## src/rtl/shift_cmd_seq_if.sv

```systemverilog
// Command, shifter-drive and result bundle between control logic, the sequencer and shifter8.
interface shift_cmd_seq_if #(parameter int REPS_W = 4);
    logic              cmd_valid;
    logic              cmd_ready;
    logic [1:0]        cmd_op;
    logic [1:0]        cmd_shamt;
    logic [REPS_W-1:0] cmd_reps;
    logic [7:0]        cmd_data;
    logic [2:0]        sh_op;
    logic [1:0]        sh_shamt;
    logic [7:0]        sh_d_in;
    logic [7:0]        sh_d_out;
    logic              res_valid;
    logic              res_ready;
    logic [7:0]        res_data;
    logic              busy;

    modport master (
        output cmd_valid, cmd_op, cmd_shamt, cmd_reps, cmd_data, sh_d_out, res_ready,
        input  cmd_ready, sh_op, sh_shamt, sh_d_in, res_valid, res_data, busy
    );

    modport slave (
        input  cmd_valid, cmd_op, cmd_shamt, cmd_reps, cmd_data, sh_d_out, res_ready,
        output cmd_ready, sh_op, sh_shamt, sh_d_in, res_valid, res_data, busy
    );
endinterface

```

## src/rtl/shift_cmd_seq.sv

```systemverilog
// Sequences one LOAD plus N shift cycles into shifter8 per accepted command and
// returns the shifter's registered output through a valid/ready result port.
module shift_cmd_seq #(
    parameter int REPS_W = 4
) (
    input  logic           clk,
    input  logic           reset,
    shift_cmd_seq_if.slave bus
);
    typedef enum logic [2:0] {IDLE, LOAD, SHIFT, CAPTURE, HOLD} state_t;

    localparam logic [2:0] OP_NOP  = 3'b000;
    localparam logic [2:0] OP_LOAD = 3'b001;
    localparam logic [2:0] OP_LSL  = 3'b010;
    localparam logic [2:0] OP_LSR  = 3'b011;
    localparam logic [2:0] OP_ASR  = 3'b100;

    state_t            state, state_nxt;
    logic [1:0]        op_q;
    logic [1:0]        shamt_q;
    logic [REPS_W-1:0] reps_q;
    logic [REPS_W-1:0] cnt;
    logic [7:0]        data_q;
    logic [7:0]        res_q;

    always_ff @(posedge clk) begin
        if (reset) begin
            state   <= IDLE;
            op_q    <= '0;
            shamt_q <= '0;
            reps_q  <= '0;
            cnt     <= '0;
            data_q  <= '0;
            res_q   <= '0;
        end else begin
            state <= state_nxt;
            case (state)
                IDLE: if (bus.cmd_valid) begin
                    op_q    <= bus.cmd_op;
                    shamt_q <= bus.cmd_shamt;
                    // load-only commands never shift, whatever reps says
                    reps_q  <= (bus.cmd_op == 2'd3) ? '0 : bus.cmd_reps;
                    data_q  <= bus.cmd_data;
                end
                LOAD:    cnt   <= reps_q;
                SHIFT:   cnt   <= cnt - 1'b1;
                CAPTURE: res_q <= bus.sh_d_out;
                default: ;
            endcase
        end
    end

    always_comb begin
        state_nxt     = state;
        bus.cmd_ready = 1'b0;
        bus.sh_op     = OP_NOP;
        bus.res_valid = 1'b0;
        case (state)
            IDLE: begin
                bus.cmd_ready = 1'b1;
                if (bus.cmd_valid) state_nxt = LOAD;
            end
            LOAD: begin
                bus.sh_op = OP_LOAD;
                state_nxt = (reps_q == '0) ? CAPTURE : SHIFT;
            end
            SHIFT: begin
                case (op_q)
                    2'd0:    bus.sh_op = OP_LSL;
                    2'd1:    bus.sh_op = OP_LSR;
                    default: bus.sh_op = OP_ASR;
                endcase
                if (cnt == REPS_W'(1)) state_nxt = CAPTURE;
            end
            CAPTURE: state_nxt = HOLD;
            HOLD: begin
                bus.res_valid = 1'b1;
                if (bus.res_ready) state_nxt = IDLE;
            end
            default: state_nxt = IDLE;
        endcase
    end

    assign bus.sh_shamt = shamt_q;
    assign bus.sh_d_in  = data_q;
    assign bus.res_data = res_q;
    assign bus.busy     = (state != IDLE);
endmodule

```

## src/flat_wrapper.sv

```systemverilog
// flat-port wrapper written by rule: the top's interface ports become plain ports
module shift_cmd_seq_flat 
#(
    parameter int REPS_W = 4
)
  (clk, reset, bus_cmd_valid, bus_cmd_op, bus_cmd_shamt, bus_cmd_reps, bus_cmd_data, bus_sh_d_out, bus_res_ready, bus_cmd_ready, bus_sh_op, bus_sh_shamt, bus_sh_d_in, bus_res_valid, bus_res_data, bus_busy);
  shift_cmd_seq_if #(.REPS_W(REPS_W)) bus_i ();
  input  logic clk;
  input  logic reset;
  input wire logic [$bits(bus_i.cmd_valid)-1:0] bus_cmd_valid;
  input wire logic [$bits(bus_i.cmd_op)-1:0] bus_cmd_op;
  input wire logic [$bits(bus_i.cmd_shamt)-1:0] bus_cmd_shamt;
  input wire logic [$bits(bus_i.cmd_reps)-1:0] bus_cmd_reps;
  input wire logic [$bits(bus_i.cmd_data)-1:0] bus_cmd_data;
  input wire logic [$bits(bus_i.sh_d_out)-1:0] bus_sh_d_out;
  input wire logic [$bits(bus_i.res_ready)-1:0] bus_res_ready;
  output wire logic [$bits(bus_i.cmd_ready)-1:0] bus_cmd_ready;
  output wire logic [$bits(bus_i.sh_op)-1:0] bus_sh_op;
  output wire logic [$bits(bus_i.sh_shamt)-1:0] bus_sh_shamt;
  output wire logic [$bits(bus_i.sh_d_in)-1:0] bus_sh_d_in;
  output wire logic [$bits(bus_i.res_valid)-1:0] bus_res_valid;
  output wire logic [$bits(bus_i.res_data)-1:0] bus_res_data;
  output wire logic [$bits(bus_i.busy)-1:0] bus_busy;
  assign bus_i.cmd_valid = bus_cmd_valid;
  assign bus_i.cmd_op = bus_cmd_op;
  assign bus_i.cmd_shamt = bus_cmd_shamt;
  assign bus_i.cmd_reps = bus_cmd_reps;
  assign bus_i.cmd_data = bus_cmd_data;
  assign bus_i.sh_d_out = bus_sh_d_out;
  assign bus_i.res_ready = bus_res_ready;
  assign bus_cmd_ready = bus_i.cmd_ready;
  assign bus_sh_op = bus_i.sh_op;
  assign bus_sh_shamt = bus_i.sh_shamt;
  assign bus_sh_d_in = bus_i.sh_d_in;
  assign bus_res_valid = bus_i.res_valid;
  assign bus_res_data = bus_i.res_data;
  assign bus_busy = bus_i.busy;
  shift_cmd_seq #(.REPS_W(REPS_W)) u_core (.clk(clk), .reset(reset), .bus(bus_i));
endmodule
```

## config.mk

```make
export PLATFORM = ihp-sg13g2
export DESIGN_NAME = shift_cmd_seq_flat
export DESIGN_NICKNAME = d
export VERILOG_FILES = /design/src/rtl/shift_cmd_seq_if.sv /design/src/rtl/shift_cmd_seq.sv /design/src/flat_wrapper.sv
export SDC_FILE = /design/constraint.sdc
export NUM_CORES = 1
export LEC_CHECK = 0
export BUFFER_PORTS_ARGS = -buffer_cell sg13g2_buf_4
export CORE_MARGIN = 20
export CORE_UTILIZATION = 52
export CTS_CLUSTER_SIZE = 5
export DETAILED_ROUTE_END_ITERATION = 10
export PLACE_DENSITY_LB_ADDON = 0.2
export SLEW_MARGIN = 20
export SYNTH_ARGS = -nofsm -noshare
export SYNTH_HDL_FRONTEND = slang
export SYNTH_SLANG_ARGS = --single-unit
```

## constraint.sdc

```tcl
create_clock -name clk -period 1.1 [get_ports clk]
set_clock_uncertainty 0.1 [all_clocks]
set_input_delay 0.22 -clock clk [delete_from_list [all_inputs] [get_ports clk]]
set_output_delay 0.22 -clock clk [all_outputs]
set_load 0.005 [all_outputs]
```

==> impl_metrics.json, run 1 <==
{
  "status": "complete, but fails checks",
  "violations": "negative setup slack",
  "numCtsBuffers": 9,
  "clkTransAtPathRegs_ns": 0.04,
  "cp.required_ns": 0.78,
  "fin_crit_sh": 1.10,
  "initial_core_util": 0.570,
  "grt_pass1_wl_mm": 10.1,
  "yosysWarnings": 1,
  "arrival_ns": 0.89,
  "die_h_um": 114,
  "ys_seq_area_frac": 0.530,
  "final_common_cell": "buf_4",
  "place_hpwl_mm": 5.05,
  "cts_tree": "built",
  "crit_type": "reg -> out",
  "antenna_left": 0,
  "slew_violations": 0,
  "synth_seq_cells": 31,
  "grt_pass1_vias": 1533,
  "grt_max_degree": 9,
  "crit_path_end_kind": "output port",
  "areaGrowthSynthToFinish_pct": 45.2,
  "viasPerCell": 5.30,
  "nets": 305,
  "ctsHoldBuffers": 0,
  "wl_per_cell_um": 23.4,
  "ys_top_cells_by_area": "dfrbpq_1, nand2_1, a21oi_1",
  "antenna_found_initial": 0,
  "row_count": 18,
  "insertedDiodeCount": 0,
  "clock-sinks": 31,
  "dpl_cell_area_um2": 3800,
  "leakagePower_uw": 0.0879,
  "final_area_um2": 4160,
  "port_buffers": 51,
  "rsz0062_at_grt": "yes",
  "peakVddDrop_v": 0.00704,
  "power_density_nw_per_um2": 954,
  "vias": 1464,
  "clockRootBuffer": "buf_4",
  "drv_fanout": 0,
  "final_layout_size_suffix_gt1_frac": 0.395,
  "grt_overflow": 0,
  "start_kind": "flip-flop",
  "h-tree-depth": 3,
  "most-common-layout-cells": "buf_4, nand2_1, tiehi",
  "yosysTopAreaCell": "dfrbpq_1",
  "core-area_um2": 5030,
  "drtPass1Iterations": 4,
  "die_area_um2": 13100,
  "drc": 0,
  "worst_pin_slew_ns": 0.209,
  "dr.first_iter.drc_count": 104,
  "wl_mm": 6.46,
  "clk_path_buf_depth": 2,
  "netlist.area_leader.share": 0.530,
  "max_freq_mhz": 827,
  "gp_congestion": 0.533,
  "fin_ws_ns": -0.108,
  "period_needed_ns": 1.21,
  "slew_headroom": 0.917,
  "nWellTaps": 0,
  "p_total_uw": 3970,
  "hp-class": "in -> reg",
  "finalSetupViolCount": 21,
  "ios": 52,
  "ys_types": 28,
  "synthesis.area_um2": 2870,
  "drv_cap": 0,
  "clock_latency_ns": 0.21,
  "die_width_um": 114,
  "grt_use_total": 0.0733,
  "final-hold-violation-count": 0,
  "crit_fanout": 3,
  "syn_avg_cell_area_um2": 17.4,
  "synthCells": 165
}
[per-stage QoR]
| stage | setup slack (ns) | TNS (ns) | hold WS, ns | utilization | instances |
|---|---|---|---|---|---|
| 3_3_place_gp | 0.0566 | 0 | 0.186 | 0.755 | 254 |
| 6_report | -0.108 | -0.923 | 0.0549 | 0.828 | 276 |
| 3_5_place_dp | -0.119 | -0.260 | 0.195 | 0.755 | 254 |
| 2_1_floorplan | 0.0686 | 0 | 0.182 | - | 195 |
| 5_1_grt | -0.163 | -2.42 | 0.0413 | 0.828 | 276 |
| 4_1_cts | -0.0755 | -0.237 | 0.0478 | 0.803 | 272 |
[metal layers]
layer,track usage,vias up,routed length [um]
Metal5,0,-,0
Metal2,0.204,638,3760
Metal3,0.101,52,2490
Metal4,0.00263,0,207
Metal1,-,774,-
[layout make-up]
cell class                      instances  area [um2]
Fill cell                             193         867
Inverter                                5        29.0
Clock buffer                            9         131
Sequential cell                        31        1520
Timing Repair Buffer                   81        1070
Clock inverter                          1        5.44
Tie cell                               31         225
Multi-Input combinational cell        118        1180
[worst paths after layout]
kind | slack (ns) | from | to | cells past startpoint
worst max-delay path | -0.11 | u_core.state[0]$_SDFFE_PP0P_ | bus_sh_op[2] | 5
worst min-delay path | 0.05 | reset | u_core.bus.sh_shamt[0]$_SDFFE_PP0P_ | 2
worst max register to register | -0.05 | u_core.state[1]$_SDFFE_PP0P_ | u_core.cnt[1]$_SDFFE_PP0P_ | 6
worst min register to register | 0.20 | u_core.bus.sh_d_in[0]$_SDFFE_PP0P_ | u_core.bus.sh_d_in[0]$_SDFFE_PP0P_ | 2
[flip-flops by register name (all words and copies together) (netlist names)]
signal / count
u_core.bus.res_data: 8
u_core.cnt: 4
u_core.reps_q: 4
u_core.bus.sh_shamt: 2
u_core.op_q: 2
u_core.bus.sh_d_in: 8
u_core.state: 3
[worst max-delay path, cell delays in order (launching register included)]
cell and delay [ns]:
dfrbpq_2 0.19, nand2b_2 0.13, buf_8 0.09, nor2_2 0.07, and2_1 0.12, buf_8 0.08
[power by group]
part | internal, uW | total [uW] | switching (uW)
Combinational | 749 | 1440 | 691
Clock | 301 | 565 | 264
Sequential | 1850 | 1970 | 114
[cell usage after synthesis]
cell,instances
nor3_2,1
nand2b_1,3
nand3_1,4
a21oi_1,18
nor3_1,10
nand2_2,11
a221oi_1,2
and2_1,2
or2_1,1
inv_1,5
or3_1,2
buf_16,2
a21oi_2,10
nor2_1,3
a21o_1,3
a22oi_1,3
nor4_1,3
nand2_1,37
buf_1,4
o21ai_1,2
buf_8,1
buf_4,2
nor2_2,1
xnor2_1,1
dfrbpq_1,31
tiehi,1
buf_2,1
nand2b_2,1
[cell families after synthesis]
group,after synthesis,synth area share
AOI/OAI and AO/OA,38,0.149
other,1,0.00253
DFF,31,0.530
buffers and inverters,15,0.0728
and+or+nand+nor,79,0.241
xor gates and xnor gates,1,0.00506
[timing repair]
item | CTS | global route
setup endpoints to repair | 16 | 35
hold endpoints to repair | 0 | 0
gates resized for setup | 12 | 11
setup buffers | 8 | 6
pin swaps | 3 | 6
(Power assumes the default switching activity.)
==> run 2: changes to the inputs <==
--- a/config.mk
+++ b/config.mk
@@ -11,6 +11,7 @@
 export CTS_CLUSTER_SIZE = 5
 export DETAILED_ROUTE_END_ITERATION = 10
 export PLACE_DENSITY_LB_ADDON = 0.2
+export SKIP_CTS_REPAIR_TIMING = 1
 export SLEW_MARGIN = 20
 export SYNTH_ARGS = -nofsm -noshare
 export SYNTH_HDL_FRONTEND = slang
==> impl_metrics.json, run 2 (synthesis results as in run 1) <==
{
  "wl_per_cell_um": 23.5,
  "clock_latency_ns": 0.22,
  "pwr-share-clk": 0.144,
  "die_area_um2": 13100,
  "row_count": 18,
  "hp-class": "in -> reg",
  "grt_use_metal3": 0.0982,
  "ios": 52,
  "drtPass1Iterations": 4,
  "final-hold-violation-count": 0,
  "h-tree-depth": 3,
  "slowest_delay_ns": 0.20,
  "clk_path_buf_depth": 2,
  "crit_buf_inv": 1,
  "crit_path_end_kind": "output port",
  "violations": "negative setup slack",
  "clkTransAtPathRegs_ns": 0.04,
  "arrival_ns": 0.87,
  "drv_fanout": 0,
  "die_h_um": 114,
  "setup_tns_ns": -0.305,
  "intPower_uw": 2880,
  "metal2_usage": 0.190,
  "power_density_nw_per_um2": 950,
  "stdcell_count": 275,
  "grt_overflow": 0,
  "seq_power_share": 0.501,
  "slew_violations": 0,
  "areaGrowthSynthToFinish_pct": 44.4,
  "antenna_left": 0,
  "grt_pass1_wl_mm": 9.53,
  "wl_mm": 6.45,
  "fin_crit_sh": 1.08,
  "grt_util_metal4": 0,
  "die_width_um": 114,
  "period_needed_ns": 1.19,
  "combPwrFrac": 0.355,
  "cts_tree": "built",
  "rsz0062_at_grt": "yes",
  "status": "complete, but fails checks",
  "port_buffers": 51,
  "drc": 0,
  "final_layout_size_suffix_gt1_frac": 0.404,
  "grt_pass1_vias": 1472,
  "p_total_uw": 3930,
  "start_kind": "flip-flop",
  "core-area_um2": 5030,
  "place_hpwl_mm": 5.05,
  "crit_type": "reg -> out",
  "insertedDiodeCount": 0,
  "nets": 304,
  "worst_pin_slew_ns": 0.207,
  "leakagePower_uw": 0.0886,
  "finalSetupViolCount": 4,
  "nWellTaps": 0,
  "max_freq_mhz": 840,
  "numCtsBuffers": 9,
  "drv_cap": 0,
  "vias": 1471,
  "fin_hold_ws_ns": 0.0489,
  "crit_path_top_delay_cell": "dfrbpq_2",
  "most-common-layout-cells": "buf_4, nand2_1, tiehi",
  "grt_max_degree": 9,
  "initial_core_util": 0.570,
  "cp.required_ns": 0.78,
  "fin_ws_ns": -0.0901,
  "crit_fanout": 3,
  "netSwitchingPower_uw": 1050,
  "grt_busiest_layer": "Metal2",
  "peakVddDrop_v": 0.00602,
  "slew_headroom": 0.917,
  "dr.first_iter.drc_count": 72,
  "grt_use_total": 0.0692,
  "dp.cells": 254,
  "clockRootBuffer": "buf_4",
  "viasPerCell": 5.35,
  "worstPathCellList": "nand2b_2, nor2_1, and2_1, buf_4",
  "clock-sinks": 31,
  "antenna_found_initial": 0,
  "crit_family": "simple AND/OR/NAND/NOR gates",
  "gp_congestion": 0.533,
  "final_common_cell": "buf_4",
  "swShare": 0.268
}
==> run 2: power by group through the flow <==
stage / logic (uW) / clock network [uW] / registers, uW
after floorplan: 800 / 0 / 1940
after global placement: 1100 / 0 / 1970
after detailed placement: 1150 / 0 / 1980
after CTS: 1160 / 573 / 1960
after global routing: 1510 / 628 / 1990
final: 1400 / 566 / 1970
==> run 2: metrics by stage <==
step	util	cell area, um2	setup WS [ns]
2_1_floorplan	-	3080	0.0686
3_3_place_gp	0.755	3800	0.0566
3_5_place_dp	0.755	3800	-0.119
4_1_cts	0.782	3930	-0.262
5_1_grt	0.823	4140	-0.142
6_report	0.823	4140	-0.0901
==> run 2: area by class of cell <==
class	count	area, um2
Timing Repair Buffer	80	1050
Clock inverter	1	5.44
Tie cell	31	225
Clock buffer	9	131
Inverter	5	27.2
Multi-Input combinational cell	118	1180
Sequential cell	31	1520
Fill cell	198	891
==> run 2: final timing paths <==
check	start	slack, ns	endpoint	cells after the start
worst min-delay path	reset	0.05	u_core.bus.sh_shamt[0]$_SDFFE_PP0P_	2
worst min register to register	u_core.bus.sh_d_in[0]$_SDFFE_PP0P_	0.20	u_core.bus.sh_d_in[0]$_SDFFE_PP0P_	2
worst max-delay path	u_core.state[0]$_SDFFE_PP0P_	-0.09	bus_sh_op[2]	4
worst max register to register	u_core.state[2]$_SDFFE_PP0P_	0.02	u_core.bus.res_data[1]$_SDFFE_PP0P_	6
==> run 2: routing by layer <==
metal   vias up  routed length [um]
Metal1      772                   -
Metal2      652                3720
Metal3       47                2490
Metal4        0                 235
Metal5        -                   0
==> run 2: worst reg2reg max path: stages (launching register included) <==
cell and delay, ns:
dfrbpq_2 0.23, nand2b_2 0.15, buf_1 0.11, nor2_2 0.10, buf_2 0.13, nand2_1 0.06
a21oi_1 0.07
==> run 3: changes to the inputs <==
--- a/config.mk
+++ b/config.mk
@@ -8,6 +8,7 @@
 export BUFFER_PORTS_ARGS = -buffer_cell sg13g2_buf_4
 export CORE_MARGIN = 20
 export CORE_UTILIZATION = 52
+export CTS_BUF_LIST = sg13g2_buf_16
 export CTS_CLUSTER_SIZE = 5
 export DETAILED_ROUTE_END_ITERATION = 10
 export PLACE_DENSITY_LB_ADDON = 0.2
==> constraint.sdc (replaced) <==
create_clock -name clk -period 1.15 [get_ports clk]
set_clock_uncertainty 0.1 [all_clocks]
set_input_delay 0.23 -clock clk [delete_from_list [all_inputs] [get_ports clk]]
set_output_delay 0.23 -clock clk [all_outputs]
set_load 0.005 [all_outputs]
==> impl_metrics.json, run 3 (synthesis results as in run 1) <==
{
  "arrival_ns": 1.12,
  "violations": "negative setup slack",
  "crit_path_top_delay_cell": "nor4_1",
  "initial_core_util": 0.570,
  "rsz0062_at_grt": "yes",
  "multi_input_area_um2": 1160,
  "h-tree-depth": 3,
  "drtPass1Iterations": 4,
  "regToRegStartpoint": "u_core.state[1]$_SDFFE_PP0P_",
  "clock-sinks": 31,
  "final-hold-violation-count": 0,
  "antenna_found_initial": 0,
  "p_total_uw": 4700,
  "crit_family": "simple AND/OR/NAND/NOR gates",
  "die_h_um": 114,
  "row_count": 18,
  "gp_congestion": 0.532,
  "holdPathEnd": "u_core.op_q[0]$_SDFFE_PP0P_",
  "grt_use_total": 0.0706,
  "clkTransAtPathRegs_ns": 0.02,
  "final_common_cell": "buf_4",
  "most-common-layout-cells": "buf_4, nand2_1, tiehi",
  "worstPathCellList": "buf_1, nor4_1, nand2b_1, a221oi_1",
  "crit_type": "reg -> reg",
  "dr.first_iter.drc_count": 208,
  "final-seq-area_um2": 1520,
  "clock_latency_ns": 0.16,
  "slew_violations": 0,
  "status": "complete, but fails checks",
  "fin_ws_ns": -0.0689,
  "post-route-util": 0.855,
  "drc": 0,
  "place_hpwl_mm": 4.89,
  "slew_headroom": 0.910,
  "max_freq_mhz": 820,
  "grt_pass1_wl_mm": 9.92,
  "fin_crit_sh": 1.06,
  "insertedDiodeCount": 0,
  "port_buffers": 51,
  "numCtsBuffers": 9,
  "worst_pin_slew_ns": 0.226,
  "finalSetupViolCount": 3,
  "die_area_um2": 13100,
  "core-area_um2": 5030,
  "power_density_nw_per_um2": 1090,
  "grt_busiest_layer": "Metal2",
  "vias": 1584,
  "grt_util_metal4": 0.00676,
  "hp-class": "in -> reg",
  "wl_per_cell_um": 26.8,
  "metal2_usage": 0.194,
  "grt_overflow": 0,
  "slowest_delay_ns": 0.25,
  "grt_use_metal3": 0.0954,
  "nWellTaps": 0,
  "crit_buf_inv": 1,
  "grt_pass1_vias": 1498,
  "ff2ff_setup_slack_ns": -0.07,
  "antenna_left": 0,
  "reg2reg_to": "u_core.state[0]$_SDFFE_PP0P_",
  "drv_fanout": 0,
  "whs_path_depth": 2,
  "viasPerCell": 5.85,
  "wl_mm": 7.26,
  "leakagePower_uw": 0.0913,
  "cp.required_ns": 1.05,
  "crit_path_end_kind": "flip-flop",
  "nets": 300,
  "cts_tree": "built",
  "period_needed_ns": 1.22,
  "fillers": 157,
  "areaGrowthSynthToFinish_pct": 50.1,
  "peakVddDrop_v": 0.0128,
  "r2r_cells": 4,
  "ios": 52,
  "hold_start": "reset",
  "crit_fanout": 7,
  "clockRootBuffer": "buf_16",
  "die_width_um": 114,
  "final_layout_size_suffix_gt1_frac": 0.376,
  "grt_max_degree": 9,
  "clk_path_buf_depth": 2,
  "drv_cap": 0,
  "start_kind": "flip-flop"
}
run 3: cell types whose count changed in the layout (fill, tap and decap cells not counted), sizes merged:
cell,before,now
buf,89,85
run 3: worst max path at each step:
stage                                  from                                   to  cells past startpoint
2_1_floorplan  u_core.state[0]$_SDFFE_PP0P_   u_core.bus.sh_d_in[2]$_SDFFE_PP0P_                      7
3_3_place_gp   u_core.state[0]$_SDFFE_PP0P_           u_core.cnt[0]$_SDFFE_PP0P_                      6
3_5_place_dp   u_core.state[0]$_SDFFE_PP0P_  u_core.bus.res_data[3]$_SDFFE_PP0P_                      6
4_1_cts        u_core.state[0]$_SDFFE_PP0P_                         bus_sh_op[0]                      5
5_1_grt        u_core.state[1]$_SDFFE_PP0P_         u_core.state[0]$_SDFFE_PP0P_                      4
6_report       u_core.state[1]$_SDFFE_PP0P_         u_core.state[0]$_SDFFE_PP0P_                      4
run 3: power breakdown:
part	switching, uW	internal (uW)
clock	400	1140
sequential	127	1780
combinational	658	597
run 3: metrics by stage:
stage	instances	area [um2]	TNS [ns]	worst slack, ns	hold slack (ns)
detailed placement	253	3790	0	0.0187	0.193
CTS	263	4200	-0.358	-0.148	0.120
finish	271	4300	-0.110	-0.0689	0.131
floorplan	195	3080	0	0.119	0.182
global route	271	4300	-0.400	-0.148	0.126
global placement	253	3790	0	0.0285	0.189
run 3: cell type report:
class                      count  area share
sequential                    31       0.354
timing repair buffer          76       0.222
multi-input combinational    118       0.269
clock buffer                   9      0.0949
tie                           31      0.0523
inverter                       5     0.00633
clock inverter                 1     0.00127
run 3: per-layer routing:
layer	up-vias	wire, um
Metal5	-	1
Metal3	100	2750
Metal1	763	-
Metal4	2	734
Metal2	719	3770
run 3: worst register-to-register path, delay by kind of cell (launching register included):
family / cells / stage delay (ns)
simple gates: 2 / 0.39
flops: 1 / 0.22
compound gates: 1 / 0.21
buf+inv: 1 / 0.14
